$ cat src/rtl/subinst_rr_scheduler_pkg.sv
// Shared types and defaults for the sub-instance round-robin scheduler.
// Holds the FSM state encoding, default sizing and the id-width helper.
package subinst_rr_scheduler_pkg;

    localparam int N_REQ_DEF   = 5;
    localparam int TIMEOUT_DEF = 16;

    typedef enum logic [1:0] {
        ST_IDLE    = 2'd0,
        ST_GRANT   = 2'd1,
        ST_RELEASE = 2'd2
    } state_t;

    // Keeps the id bus at least one bit wide for a single requester.
    function automatic int id_width(input int n);
        return (n > 1) ? $clog2(n) : 1;
    endfunction

    localparam int ID_W_DEF = id_width(N_REQ_DEF);

endpackage

$ cat src/rtl/subinst_rr_scheduler_rr_pick.sv
// Rotating priority pick: first set request bit scanning from start upward, wrapping.
// Purely combinational; no backpressure.
module rr_pick #(
    parameter int N_REQ = 5,
    parameter int ID_W  = 3
) (
    input  logic [N_REQ-1:0] req,
    input  logic [ID_W-1:0]  start,
    output logic             found,
    output logic [ID_W-1:0]  idx
);

    always_comb begin
        found = 1'b0;
        idx   = '0;
        for (int i = 0; i < N_REQ; i++) begin
            int j;
            j = int'(start) + i;
            if (j >= N_REQ) begin
                j = j - N_REQ;
            end
            if (!found && req[j]) begin
                found = 1'b1;
                idx   = ID_W'(j);
            end
        end
    end

endmodule

$ cat src/rtl/subinst_rr_scheduler.sv
// Round-robin grant FSM for N_REQ sub-instances sharing one resource.
// Latency: req to grant 1 cycle; grant held until done, request drop or TIMEOUT, then 2 idle cycles.
module subinst_rr_scheduler
    import subinst_rr_scheduler_pkg::*;
#(
    parameter int N_REQ   = N_REQ_DEF,
    parameter int TIMEOUT = TIMEOUT_DEF
) (
    input  logic                          clk,
    input  logic                          rst,
    input  logic [N_REQ-1:0]              req,
    input  logic [N_REQ-1:0]              done,
    output logic [N_REQ-1:0]              grant,
    output logic [id_width(N_REQ)-1:0]    grant_id,
    output logic                          grant_valid,
    output logic                          timeout_pulse,
    output logic [id_width(N_REQ)-1:0]    rr_ptr
);

    localparam int ID_W  = id_width(N_REQ);
    localparam int CNT_W = $clog2(TIMEOUT + 1);

    state_t           state;
    state_t           state_nxt;
    logic [ID_W-1:0]  cur_id;
    logic [ID_W-1:0]  pick_idx;
    logic             pick_found;
    logic [CNT_W-1:0] hold_cnt;
    logic             to_flag;
    logic             own_done;
    logic             own_req;
    logic             hold_expire;
    logic             grant_exit;

    rr_pick #(
        .N_REQ (N_REQ),
        .ID_W  (ID_W)
    ) u_pick (
        .req   (req),
        .start (rr_ptr),
        .found (pick_found),
        .idx   (pick_idx)
    );

    // Only the granted requester's done/req bits can end a grant.
    assign own_done    = done[cur_id];
    assign own_req     = req[cur_id];
    assign hold_expire = (hold_cnt == CNT_W'(TIMEOUT - 1));
    assign grant_exit  = own_done || !own_req || hold_expire;

    always_ff @(posedge clk) begin
        if (rst) begin
            state <= ST_IDLE;
        end else begin
            state <= state_nxt;
        end
    end

    always_comb begin
        state_nxt = state;
        case (state)
            ST_IDLE:    if (pick_found) state_nxt = ST_GRANT;
            ST_GRANT:   if (grant_exit) state_nxt = ST_RELEASE;
            ST_RELEASE: state_nxt = ST_IDLE;
            default:    state_nxt = ST_IDLE;
        endcase
    end

    always_ff @(posedge clk) begin
        if (rst) begin
            cur_id   <= '0;
            hold_cnt <= '0;
            to_flag  <= 1'b0;
            rr_ptr   <= '0;
        end else begin
            case (state)
                ST_IDLE: begin
                    if (pick_found) begin
                        cur_id   <= pick_idx;
                        hold_cnt <= '0;
                    end
                end
                ST_GRANT: begin
                    if (hold_cnt != CNT_W'(TIMEOUT)) begin
                        hold_cnt <= hold_cnt + 1'b1;
                    end
                    // A coincident done (or request drop) takes precedence over timeout.
                    to_flag <= hold_expire && !own_done && own_req;
                end
                ST_RELEASE: begin
                    to_flag <= 1'b0;
                    rr_ptr  <= (cur_id == ID_W'(N_REQ - 1)) ? '0 : cur_id + 1'b1;
                end
                default: begin
                    to_flag <= 1'b0;
                end
            endcase
        end
    end

    always_comb begin
        grant         = '0;
        grant_id      = '0;
        grant_valid   = 1'b0;
        timeout_pulse = 1'b0;
        if (state == ST_GRANT) begin
            grant[cur_id] = 1'b1;
            grant_id      = cur_id;
            grant_valid   = 1'b1;
        end
        if (state == ST_RELEASE) begin
            timeout_pulse = to_flag;
        end
    end

endmodule

$ cat config.mk
export PLATFORM = ihp-sg13g2
export DESIGN_NAME = subinst_rr_scheduler
export DESIGN_NICKNAME = d
export VERILOG_FILES = /design/src/rtl/subinst_rr_scheduler_pkg.sv /design/src/rtl/subinst_rr_scheduler_rr_pick.sv /design/src/rtl/subinst_rr_scheduler.sv
export SDC_FILE = /design/constraint.sdc
export NUM_CORES = 1
export LEC_CHECK = 0
export BUFFER_PORTS_ARGS = -buffer_cell sg13g2_buf_4
export CAP_MARGIN = 20
export CORE_ASPECT_RATIO = 1.2
export CORE_UTILIZATION = 55
export CTS_CLUSTER_DIAMETER = 50
export CTS_CLUSTER_SIZE = 8
export DETAILED_ROUTE_END_ITERATION = 8
export GPL_TIMING_DRIVEN = 0
export PLACE_DENSITY = 0.77
export SLEW_MARGIN = 20
export SYNTH_ARGS = -nofsm -noshare
export SYNTH_HDL_FRONTEND = slang
export SYNTH_SLANG_ARGS = --single-unit
export TNS_END_PERCENT = 10
$ cat constraint.sdc
create_clock -name clk -period 2.35 [get_ports clk]
set_clock_uncertainty 0.1 [all_clocks]
set_input_delay 0.47 -clock clk [delete_from_list [all_inputs] [get_ports clk]]
set_output_delay 0.47 -clock clk [all_outputs]
set_load 0.005 [all_outputs]
# Word level (Yosys, flattened, before mapping)
# Cells that the tools add are included.
# totals
regBits	14
output_inout_bits	13
# classes
n_addsub	11
order_cmp	12
eq_ne	8
muxes	48
reduce_logical	20
# ops
cell	count
32-bit by 5-bit less-than comparator with 1-bit output (second input constant)	5
32-bit 2-to-1 mux	5
32-bit by 4-bit greater-or-equal comparator with 1-bit output (second input constant)	4
32-bit by 4-bit subtractor with 32-bit output (second input constant)	4
1-bit binary-select mux with 3-bit select	7
3-bit 2-to-1 mux	7
1-bit 2-to-1 mux	20
5-bit 2-to-1 mux	3
5-bit case mux with 2 select lines	1
3-bit by 2-bit adder with 4-bit output (second input constant)	2
1-bit logical AND	7
1-bit zero test	6
2-bit != test (second input constant)	3
5-bit by 1-bit adder with 5-bit output (second input constant)	1
5-bit by 4-bit == test with 1-bit output (second input constant)	1
5-bit != test (second input constant)	1
3-bit by 1-bit adder with 4-bit output (second input constant)	1
3-bit by 3-bit adder with 4-bit output (second input constant)	1
3-bit by 4-bit less-than comparator with 1-bit output (second input constant)	1
2-bit 2-to-1 mux	2
2-bit case mux with 2 select lines	1
2-bit AND reduction	2
3-bit by 3-bit subtractor with 4-bit output (second input constant)	1
3-bit by 1-bit adder with 3-bit output (second input constant)	1
other kinds (11)	12

# Logic depth before layout (Yosys ltp)
# Gate-level depths: netlist of run 1.
# depth
depth_word	20
ltp_mapped	11
mapped_depth_nobuf	7

# Hierarchy
# A second synthesis of run 1 with hierarchy kept.
# hier_totals
cells_unflattened	232
hier_area_um2	2893.8
# by_module_without_submodules
module	n_inst	cells_per_inst	area_each_um2
subinst_rr_scheduler	1	110	1651.1
rr_pick	1	122	1242.7

# Worst setup path after synthesis of run 1
# OpenSTA, ideal clock, no wires.
# synth_path
kind	input to register
startpoint	input port req[3]
endpoint	register cur_id[2]
setup_time_ps	118
arrival_time_ps	1580
t_required_ps	2132
setup_slack_ps	552
path_stages	10
path_cell_list	buf_4 > mux2_2 > a22oi_1 > and2_1 > buf_8 > nand4_1 > o21ai_1 > buf_4 > nand3b_1 > and3_1
# synth_between
elab_chain_cells	17
word_cells_on_any_way	34
classes_between	mux (25); reduce/logical (9)
# synth_lines
item	line_no	text
start, declared	subinst_rr_scheduler.sv:11	input logic [N_REQ-1:0] req,
1-bit binary-select mux with 3-bit select	subinst_rr_scheduler_rr_pick.sv:22	if (!found && req[j]) begin
1-bit 2-to-1 mux (implied by the code) (2 in series)	subinst_rr_scheduler_rr_pick.sv:22	
1-bit 2-to-1 mux	subinst_rr_scheduler_rr_pick.sv:22	
1-bit zero test	subinst_rr_scheduler_rr_pick.sv:22	
1-bit logical AND	subinst_rr_scheduler_rr_pick.sv:22	
1-bit 2-to-1 mux	subinst_rr_scheduler_rr_pick.sv:22	
1-bit zero test	subinst_rr_scheduler_rr_pick.sv:22	
1-bit logical AND	subinst_rr_scheduler_rr_pick.sv:22	
1-bit 2-to-1 mux	subinst_rr_scheduler_rr_pick.sv:22	
1-bit zero test	subinst_rr_scheduler_rr_pick.sv:22	
1-bit logical AND	subinst_rr_scheduler_rr_pick.sv:22	
1-bit 2-to-1 mux	subinst_rr_scheduler_rr_pick.sv:22	
1-bit zero test	subinst_rr_scheduler_rr_pick.sv:22	
1-bit logical AND	subinst_rr_scheduler_rr_pick.sv:22	
1-bit 2-to-1 mux	subinst_rr_scheduler_rr_pick.sv:22	
2-bit AND reduction (no line)	-	
end signal, assigned	subinst_rr_scheduler.sv:79	cur_id <= pick_idx;
end, declared	subinst_rr_scheduler.sv:25	logic [ID_W-1:0] cur_id;
# Several ways; a longest one is shown, not always the timed one. The select of a mux whose other input is x is not followed.
# A chain may end at the register's enable or synchronous reset.

# Worst setup path after layout of run 1
# layout_path
startpoint	register rr_ptr[0]
endpoint	register hold_cnt[3]
# layout_between
elab_chain_cells	20
word_cells_on_any_way	49
classes_between	add/sub (9); order compare (5); eq/ne (1); mux (25); reduce/logical (9)
# layout_lines
item	line_no	text
start, declared	subinst_rr_scheduler.sv:17	output logic [id_width(N_REQ)-1:0] rr_ptr
start signal, assigned	subinst_rr_scheduler.sv:92	rr_ptr <= (cur_id == ID_W'(N_REQ - 1)) ? '0 : cur_id + 1'b1;
branches (longest 17 deep; another with 32-bit by 4-bit subtractor with 32-bit output)	-	
1-bit 2-to-1 mux (*)	subinst_rr_scheduler_rr_pick.sv:22	
2-bit != test (no line) (*)	-	
3-bit AND reduction (no line) (*)	-	
end signal, assigned	subinst_rr_scheduler.sv:85	hold_cnt <= hold_cnt + 1'b1;
end, declared	subinst_rr_scheduler.sv:28	logic [CNT_W-1:0] hold_cnt;
# Mark *: on every way between the ends. The select of a mux whose other input is x is not followed.

==> results of run 1 <==
-- synth_stat cells (3+ instances only) --
cell / count
nand2_1: 14
buf_8: 6
nor4_1: 6
a21o_1: 3
inv_1: 11
nand3b_1: 3
mux2_1: 5
a22oi_1: 4
nand3_1: 14
mux2_2: 3
nand4_1: 4
nor3_1: 10
o21ai_1: 15
nor2b_1: 10
and2_1: 7
and3_1: 5
a21oi_1: 16
buf_4: 3
nor2_1: 19
a221oi_1: 7
buf_1: 8
dfrbpq_1: 14
nand2b_1: 13
-- timing repair --
action | CTS | global route
endpoints found under the setup margin | 1 | 6
setup buffers | 1 | 1
hold buffers | 0 | 0
cloned | 0 | 0
resized for setup | 0 | 3
pin swaps | 1 | 1
-- flip-flops by register name, summed over array words and instances, names as in the netlist --
| signal | cells |
|---|---|
| cur_id | 3 |
| hold_cnt | 5 |
| rr_ptr | 3 |
| state | 2 |
| to_flag | 1 |
-- through the flow --
stage	power [µW]	setup TNS [ns]	instance area, µm²
2_1_floorplan	706.8	0	2859
3_3_place_gp	818.0	0	3179
3_5_place_dp	844.5	-0.03474	3288
4_1_cts	943.0	0	3339
5_1_grt	1012	0	3351
6_report	952.5	0	3351
-- critical path: cells and delay by family (launching register included) --
family | cells | cell delay [ns]
buf+inv | 6 | 0.80
compound gates | 4 | 0.56
flops | 1 | 0.26
mux | 1 | 0.19
simple gates | 1 | 0.11
-- power by group --
part | switching (µW) | internal (µW) | total (µW)
logic | 248 | 228 | 476
registers | 16.9 | 365 | 382
clock network | 47.6 | 47.1 | 94.8
-- cells by family (layout without fill, tap and decap cells) --
| logic type | count (synthesis) | in the layout | share of synthesized area [%] |
|---|---|---|---|
| xor+xnor | 4 | 4 | 2.100 |
| mux | 10 | 10 | 8.203 |
| buf+inv | 28 | 70 | 10.96 |
| simple gates | 112 | 112 | 36.88 |
| other cells | 1 | 14 | 0.2625 |
| flops | 14 | 14 | 24.80 |
| compound gates | 45 | 45 | 16.79 |
-- final timing paths --
kind,from,to,depth (start not counted)
hold reg to reg,to_flag,to_flag,2
hold / removal,to_flag,to_flag,2
setup reg to reg,rr_ptr[0],hold_cnt[3],12
setup / recovery,rr_ptr[0],hold_cnt[3],12
-- layout make-up --
class,count,area (µm²)
multi-input combinational,171,1769
fill,266,1511
buffer,17,243.1
timing repair buffer,39,448.2
inverter,11,59.88
sequential,14,685.8
clock buffer,3,43.55
tie,14,101.6
-- layer usage --
layer | routed length, µm | global-route usage [%] | up-vias
Metal4 | 737 | 0.9961 | 2
Metal3 | 2284 | 10.09 | 122
Metal1 | - | - | 864
Metal2 | 3447 | 24.21 | 798
Metal5 | 8 | 0 | -
==> impl_metrics.csv, run 1 <==
group,metric,value,unit
layout,area_delta_synth_final,21.19,%
sta,worst_pin_slew,0.3028,ns
worst_setup_path,cp-end-kind,"flop",
clock_tree,clockRootBuffer,"buf_4",
worst_setup_path,cp_cell_sequence,"buf_8, buf_1, buf_8, buf_2, mux2_1, a221oi_1, o21ai_1, o21ai_1, buf_4, buf_2, nand3_1, a21oi_1",
synth,synthFlopType,"dfrbpq_1",
clock_tree,clock-sinks,14,
grt,grt_max_degree,9,
place,io_buffers,22,
place,gp_congestion,0.5550,
detailed_routing,vias,1786,
detailed_routing,wire_per_inst,24.08,µm
synth,synthTopCellsByArea,"dfrbpq_1 (25%), a21oi_1 (5.2%), buf_8 (5.1%)",
synth,yosysWarnings,1,
layout,fin_util,68.92,%
worst_setup_path,crit_slowest_cell,"dfrbpq_1",
worst_setup_path,critPathLaunchType,"flop",
synth,synth_top_cell_by_area,"dfrbpq_1",
worst_hold_path,hp-class,"reg2reg",
grt,grt_pass1_wl,10530,µm
sta,slew_viol_final,0,
sta,holdWs,0.2465,ns
worst_setup_path,critical_path_class,"reg2reg",
synth,avgSynthCellArea,12.92,µm²
floorplan,rows,20,
clock_tree,clkTransAtPathRegs,0.05,ns
clock_tree,cts_made_buffers,3,
synth,synth_area,0.002765,mm²
layout,final_common_cell,"buf_4",
grt,antenna_found_initial,0,
detailed_routing,first_pass_iters,4,
layout,final_layout_size_suffix_gt1_share,15.61,%
power_and_ir_drop,p_per_area,284.2,mW/mm²
floorplan,die-height,112.7,µm
synth,yosysSeqAreaShare,24.80,%
sta,timing.slew.headroom,87.93,%
detailed_routing,dr.first_iter.drc_count,169,
synth,ys_seq_elements,14,
worst_setup_path,critical-path-max-stage-delay,0.26,ns
clock_tree,clk_latency,0.17,ns
power_and_ir_drop,peakVddDrop,0.002963,V
synth,synthDistinctLibCells,31,
floorplan,tap_cells,0,
synth,synth_top_area_share,24.80,%
layout,finalNetCount,283,
worst_setup_path,arrival,2.09,ns
floorplan,die_w,99.73,µm
sta,drv_fanout,0,
worst_setup_path,crit_required,2.29,ns
layout,most-common-layout-cells,"buf_4 (28), buf_1 (22), nor2_1 (19)",
place,dp_slack,-0.03474,ns
layout,fin_cells,269,
floorplan,ios,25,
clock_tree,cts_tree,"built",
floorplan,core-area,0.004863,mm²
floorplan,start_util,56.87,%
clock_tree,cts.path.max_buffers,2,
floorplan,dieArea,0.01124,mm²
sta,timing.final.crit_share,91.38,%
sta,worst_slack,0.2026,ns
layout,n_antenna_cell,0,
grt,first_global_vias,1627,
sta,rsz0062_at_grt,"false",
grt,grt_overflow,0,
sta,fmax,465.7,MHz
place,dp.cells,264,
status,outcome,"complete, no violations",
sta,hold_viol_final,0,
detailed_routing,postRouteAntennaNets,0,
sta,fin_crit,2.147,ns
detailed_routing,drc_errors,0,
place,dp_hpwl,5298,µm
power_and_ir_drop,power.leakage,0.1110,µW
detailed_routing,vias_per_cell,6.639,
sta,finalSetupViolCount,0,
clock_tree,htreeDepth,1,
worst_setup_path,crit_path_max_fanout,8,
detailed_routing,wl,6477,µm
synth,netlist_instances,214,
worst_setup_path,r2r_setup_slack,0.20,ns
grt,grt_usage,8.379,%
job,max_cap_viol_count,0,
No activity file was read; power rests on OpenSTA's default activity.
==> inputs of run 2 (changes only) <==
--- a/config.mk
+++ b/config.mk
@@ -8,12 +8,13 @@
 export BUFFER_PORTS_ARGS = -buffer_cell sg13g2_buf_4
 export CAP_MARGIN = 20
 export CORE_ASPECT_RATIO = 1.2
-export CORE_UTILIZATION = 55
+export CORE_UTILIZATION = 59
 export CTS_CLUSTER_DIAMETER = 50
 export CTS_CLUSTER_SIZE = 8
 export DETAILED_ROUTE_END_ITERATION = 8
 export GPL_TIMING_DRIVEN = 0
-export PLACE_DENSITY = 0.77
+export PLACE_DENSITY = 0.82
+export SKIP_CTS_REPAIR_TIMING = 1
 export SLEW_MARGIN = 20
 export SYNTH_ARGS = -nofsm -noshare
 export SYNTH_HDL_FRONTEND = slang
==> run 2 against run 1 <==
Compared with the run above:
- count of clock-buffer cells in the layout is the same
- combinational power is essentially flat
- highest routed layer is now Metal4
- final cell count is the same
- power shrank 0.20%
- hold slack lost 0.0085 ns
- global-route usage grew 0.33 points
- design area is essentially flat
- via count shrank 1.4%
==> impl_metrics.csv, run 2 (synthesis gave the netlist of run 1 again) <==
group,metric,value,unit
detailed_routing,drc_errors,0,
floorplan,die-height,110.0,µm
clock_tree,clk_latency,0.17,ns
detailed_routing,vias_per_cell,6.546,
sta,fin_crit,2.225,ns
place,dp_slack,0.01934,ns
floorplan,ios,25,
detailed_routing,dr.first_iter.drc_count,226,
grt,grt_overflow,0,
layout,regMostFlops,"hold_cnt",
power_and_ir_drop,power.leakage,0.08961,µW
power_and_ir_drop,peakVddDrop,0.002787,V
sta,worst_slack,0.1250,ns
detailed_routing,wl,6424,µm
sta,finalSetupViolCount,0,
worst_setup_path,cp-end-kind,"flop",
worst_setup_path,crit_required,2.29,ns
place,gp_congestion,0.6230,
sta,final.setup.tns,0,ns
layout,most-common-layout-cells,"buf_4 (28), buf_1 (23), nor2_1 (19)",
detailed_routing,vias,1761,
detailed_routing,wire_per_inst,23.88,µm
job,max_cap_viol_count,0,
sta,worst_pin_slew,0.2610,ns
layout,fin_cells,269,
layout,reg.largest.list,"hold_cnt x5, cur_id x3, rr_ptr x3",
worst_setup_path,crit_path_max_fanout,8,
worst_setup_path,startpoint,"rr_ptr[0]",
detailed_routing,first_pass_iters,4,
floorplan,die_w,97.50,µm
worst_setup_path,cp_cell_sequence,"buf_8, buf_1, buf_8, buf_2, a21oi_1, a221oi_1, nand4_1, o21ai_1, buf_4, buf_1, nand3_1, a21oi_1",
layout,final_common_cell,"buf_4",
clock_tree,clockRootBuffer,"buf_4",
worst_hold_path,min-delay-start,"to_flag",
grt,antenna_found_initial,0,
sta,drv_fanout,0,
place,dp.cells,264,
sta,slew_viol_final,0,
sta,fmax,449.4,MHz
place,dp_hpwl,5264,µm
floorplan,rows,19,
clock_tree,clock-sinks,14,
worst_setup_path,critPathLaunchType,"flop",
grt,grt_pass1_wl,10480,µm
power_and_ir_drop,power,950.6,µW
layout,final_layout_size_suffix_gt1_share,15.24,%
worst_setup_path,timing.rr.start,"rr_ptr[0]",
power_and_ir_drop,p_per_area,283.8,mW/mm²
worst_setup_path,critical_path_class,"reg2reg",
clock_tree,htreeDepth,1,
floorplan,start_util,62.18,%
worst_hold_path,hp-class,"reg2reg",
grt,grt_usage,8.704,%
grt,first_global_vias,1650,
place,io_buffers,22,
clock_tree,cts_made_buffers,3,
clock_tree,cts.path.max_buffers,2,
clock_tree,cts_tree,"built",
clock_tree,clkTransAtPathRegs,0.05,ns
floorplan,tap_cells,0,
detailed_routing,postRouteAntennaNets,0,
floorplan,core-area,0.004447,mm²
layout,finalNetCount,283,
floorplan,dieArea,0.01072,mm²
layout,fin_util,75.32,%
worst_setup_path,arrival,2.17,ns
layout,area_delta_synth_final,21.13,%
sta,timing.final.crit_share,94.68,%
status,outcome,"complete, no violations",
worst_setup_path,critical-path-max-stage-delay,0.26,ns
layout,n_antenna_cell,0,
grt,grt_max_degree,9,
worst_setup_path,crit_slowest_cell,"dfrbpq_1",
sta,timing.slew.headroom,89.59,%
sta,hold_viol_final,0,
layout,largest_register_ffs,5,
[run 2: path summary, 6_finish.rpt]
| check | endpoint | slack [ns] | depth (start not counted) |
|---|---|---|---|
| hold / removal | to_flag | 0.24 | 2 |
| setup / recovery | hold_cnt[1] | 0.12 | 12 |
| setup reg to reg | hold_cnt[1] | 0.12 | 12 |
| hold reg to reg | to_flag | 0.24 | 2 |
[run 2: metal layers]
metal / global-route usage (%) / vias up / routed length, µm
Metal4: 1.135 / 0 / 634
Metal2: 25.37 / 787 / 3556
Metal5: 0 / - / 0
Metal1: - / 867 / -
Metal3: 10.31 / 107 / 2233
[run 2: power breakdown]
part           switching [µW]  internal (µW)  total, µW
Combinational             247            226        474
Clock                    47.4           47.1       94.5
Sequential               17.7            365        383
[run 2: critical path: cells and delay by family (launching register included)]
family / cells / cell delay (ns)
simple gates: 2 / 0.32
buf+inv: 6 / 0.84
flops: 1 / 0.26
compound gates: 4 / 0.57
[run 2: cell type report]
type | instances | area [µm²]
inverters | 11 | 59.88
multi-input cells | 171 | 1769
fillers | 217 | 1098
tie cells | 14 | 101.6
clock buffers | 3 | 43.55
flip-flops and latches | 14 | 685.8
plain buffers | 17 | 243.1
repair buffers | 39 | 446.3
[run 2: stage by stage]
step	hold WS [ns]	area [µm²]
after detailed placement	0.2124	3288
final	0.2379	3349
after floorplan	0.1812	2859
after global placement	0.2038	3179
after global routing	0.2564	3349
after CTS	0.2327	3331
==> inputs of run 3 (changes only) <==
==> constraint.sdc (replaced) <==
create_clock -name clk -period 2.6 [get_ports clk]
set_clock_uncertainty 0.1 [all_clocks]
set_input_delay 0.52 -clock clk [delete_from_list [all_inputs] [get_ports clk]]
set_output_delay 0.52 -clock clk [all_outputs]
set_load 0.005 [all_outputs]
==> run 3 against run 2 <==
Compared with the run above:
- design area fell by 0.54%
- count of clock-buffer cells in the layout did not move
- fmax down 5.5%
- critical endpoint unchanged
- largest cell class unchanged
==> impl_metrics.csv, run 3 (synthesis gave the netlist of run 1 again) <==
group,metric,value,unit
sta,worst_slack,0.2443,ns
worst_setup_path,arrival,2.30,ns
floorplan,die-height,110.0,µm
worst_hold_path,holdPathEnd,"to_flag",
detailed_routing,drc_errors,0,
sta,holdWs,0.2391,ns
detailed_routing,postRouteAntennaNets,0,
sta,fmax,424.5,MHz
layout,fin_util,74.91,%
power_and_ir_drop,p_per_area,256.5,mW/mm²
layout,finalNetCount,281,
grt,grt_max_degree,9,
clock_tree,cts.path.max_buffers,2,
detailed_routing,wl_metal2,3481,µm
sta,timing.slew.headroom,88.54,%
worst_setup_path,reg2regPathDepth,12,
floorplan,ios,25,
grt,grt_pass1_wl,10480,µm
layout,n_antenna_cell,0,
grt,grt_usage,8.704,%
worst_setup_path,critical_path_class,"reg2reg",
worst_hold_path,hp-class,"reg2reg",
sta,worst_pin_slew,0.2875,ns
place,dp_slack,0.2193,ns
detailed_routing,vias,1734,
worst_setup_path,critPathLaunchType,"flop",
floorplan,start_util,62.18,%
status,outcome,"complete, no violations",
layout,regMostFlops,"hold_cnt",
floorplan,core-area,0.004447,mm²
sta,rsz0062_at_grt,"false",
place,dp_hpwl,5264,µm
sta,final.setup.tns,0,ns
clock_tree,clock-sinks,14,
worst_setup_path,timing.rr.start,"rr_ptr[0]",
worst_setup_path,crit_path_max_fanout,8,
worst_setup_path,crit_family,"buffers and inverters",
detailed_routing,first_pass_iters,4,
detailed_routing,wl,6320,µm
grt,antenna_found_initial,0,
worst_setup_path,cp_cell_sequence,"buf_8, buf_1, buf_8, buf_1, a21oi_1, a221oi_1, nand4_1, o21ai_1, buf_4, buf_1, nand3_1, a21oi_1",
grt,grt_overflow,0,
place,placed_cell_area,0.003288,mm²
worst_setup_path,crit_slowest_cell,"a221oi_1",
job,max_cap_viol_count,0,
layout,final_layout_size_suffix_gt1_share,14.61,%
sta,slew_viol_final,0,
floorplan,dieArea,0.01072,mm²
worst_setup_path,cp-end-kind,"flop",
detailed_routing,metal3_length,2228,µm
detailed_routing,wl_metal4,601,µm
place,io_buffers,22,
layout,final_common_cell,"buf_4",
worst_hold_path,min-delay-start,"to_flag",
sta,timing.final.crit_share,90.60,%
floorplan,rows,19,
layout,reg.largest.list,"hold_cnt x5, cur_id x3, rr_ptr x3",
clock_tree,clk_latency,0.17,ns
worst_setup_path,r2r_end,"hold_cnt[1]",
floorplan,tap_cells,0,
worst_setup_path,r2r_setup_slack,0.24,ns
sta,hold_viol_final,0,
layout,largest_register_ffs,5,
clock_tree,cts_made_buffers,3,
clock_tree,htreeDepth,1,
worst_setup_path,crit_required,2.54,ns
detailed_routing,wire_per_inst,23.67,µm
layout,final_area,0.003331,mm²
worst_hold_path,worstHoldPathCells,2,
layout,area_delta_synth_final,20.47,%
grt,first_global_vias,1650,
power_and_ir_drop,peakVddDrop,0.002519,V
clock_tree,cts_tree,"built",
worst_setup_path,crit_buf_inv,6,
place,gp_congestion,0.6230,
sta,fin_crit,2.356,ns
worst_setup_path,cpMostUsedCell,"buf_1",
power_and_ir_drop,power.leakage,0.09080,µW
sta,finalSetupViolCount,0,
floorplan,die_w,97.50,µm
layout,num-fill-cells,217,
layout,most-common-layout-cells,"buf_4 (28), buf_1 (23), nor2_1 (19)",
clock_tree,clkTransAtPathRegs,0.05,ns
detailed_routing,vias_per_cell,6.494,
sta,drv_fanout,0,
detailed_routing,dr.first_iter.drc_count,262,
clock_tree,clockRootBuffer,"buf_4",
worst_setup_path,critical-path-max-stage-delay,0.29,ns
[run 3: cell types whose count changed in the layout (fill, tap and decap cells not counted)]
cell	delta
buf_2	-2
[run 3: metrics by stage]
| step | power (µW) | std cells |
|---|---|---|
| after floorplan | 638.8 | 227 |
| after global placement | 737.9 | 249 |
| after detailed placement | 763.9 | 264 |
| after CTS | 850.0 | 267 |
| after global routing | 906.3 | 267 |
| final | 854.4 | 267 |
[run 3: worst max-delay path by stage]
stage | from | depth (start not counted) | slack, ns | end
after floorplan | req[3] | 10 | 0.75 | cur_id[2]
after global routing | rr_ptr[0] | 12 | 0.09 | hold_cnt[3]
after detailed placement | req[2] | 11 | 0.22 | hold_cnt[1]
after global placement | req[2] | 9 | 0.52 | cur_id[2]
after CTS | rr_ptr[0] | 12 | 0.29 | hold_cnt[1]
final | rr_ptr[0] | 12 | 0.24 | hold_cnt[1]
[run 3: worst reg2reg max path, delay by kind of cell (launching register included)]
family,cells,stage delay [ns]
buffers and inverters,6,0.88
DFF,1,0.26
and+or+nand+nor,2,0.33
AOI/OAI and AO/OA,4,0.66
[run 3: where the power goes]
part | internal (µW) | total, µW | switching [µW]
clock network | 42.6 | 86.6 | 43.9
logic | 201 | 422 | 221
registers | 330 | 346 | 15.9
[run 3: routing by layer]
layer	up-vias	share of wire (%)	GRT usage, %
Metal1	863	-	-
Metal2	761	55	25.37
Metal3	108	35	10.31
Metal4	2	9.5	1.135
Metal5	-	0.14	0
[run 3: cell type report]
cell class,instances,area (µm²),area share (%)
multi-input combinational,171,1769,53.10
sequential,14,685.8,20.59
timing repair buffer,37,428.2,12.85
buffer,17,243.1,7.298
tie,14,101.6,3.050
inverter,11,59.88,1.797
clock buffer,3,43.55,1.307
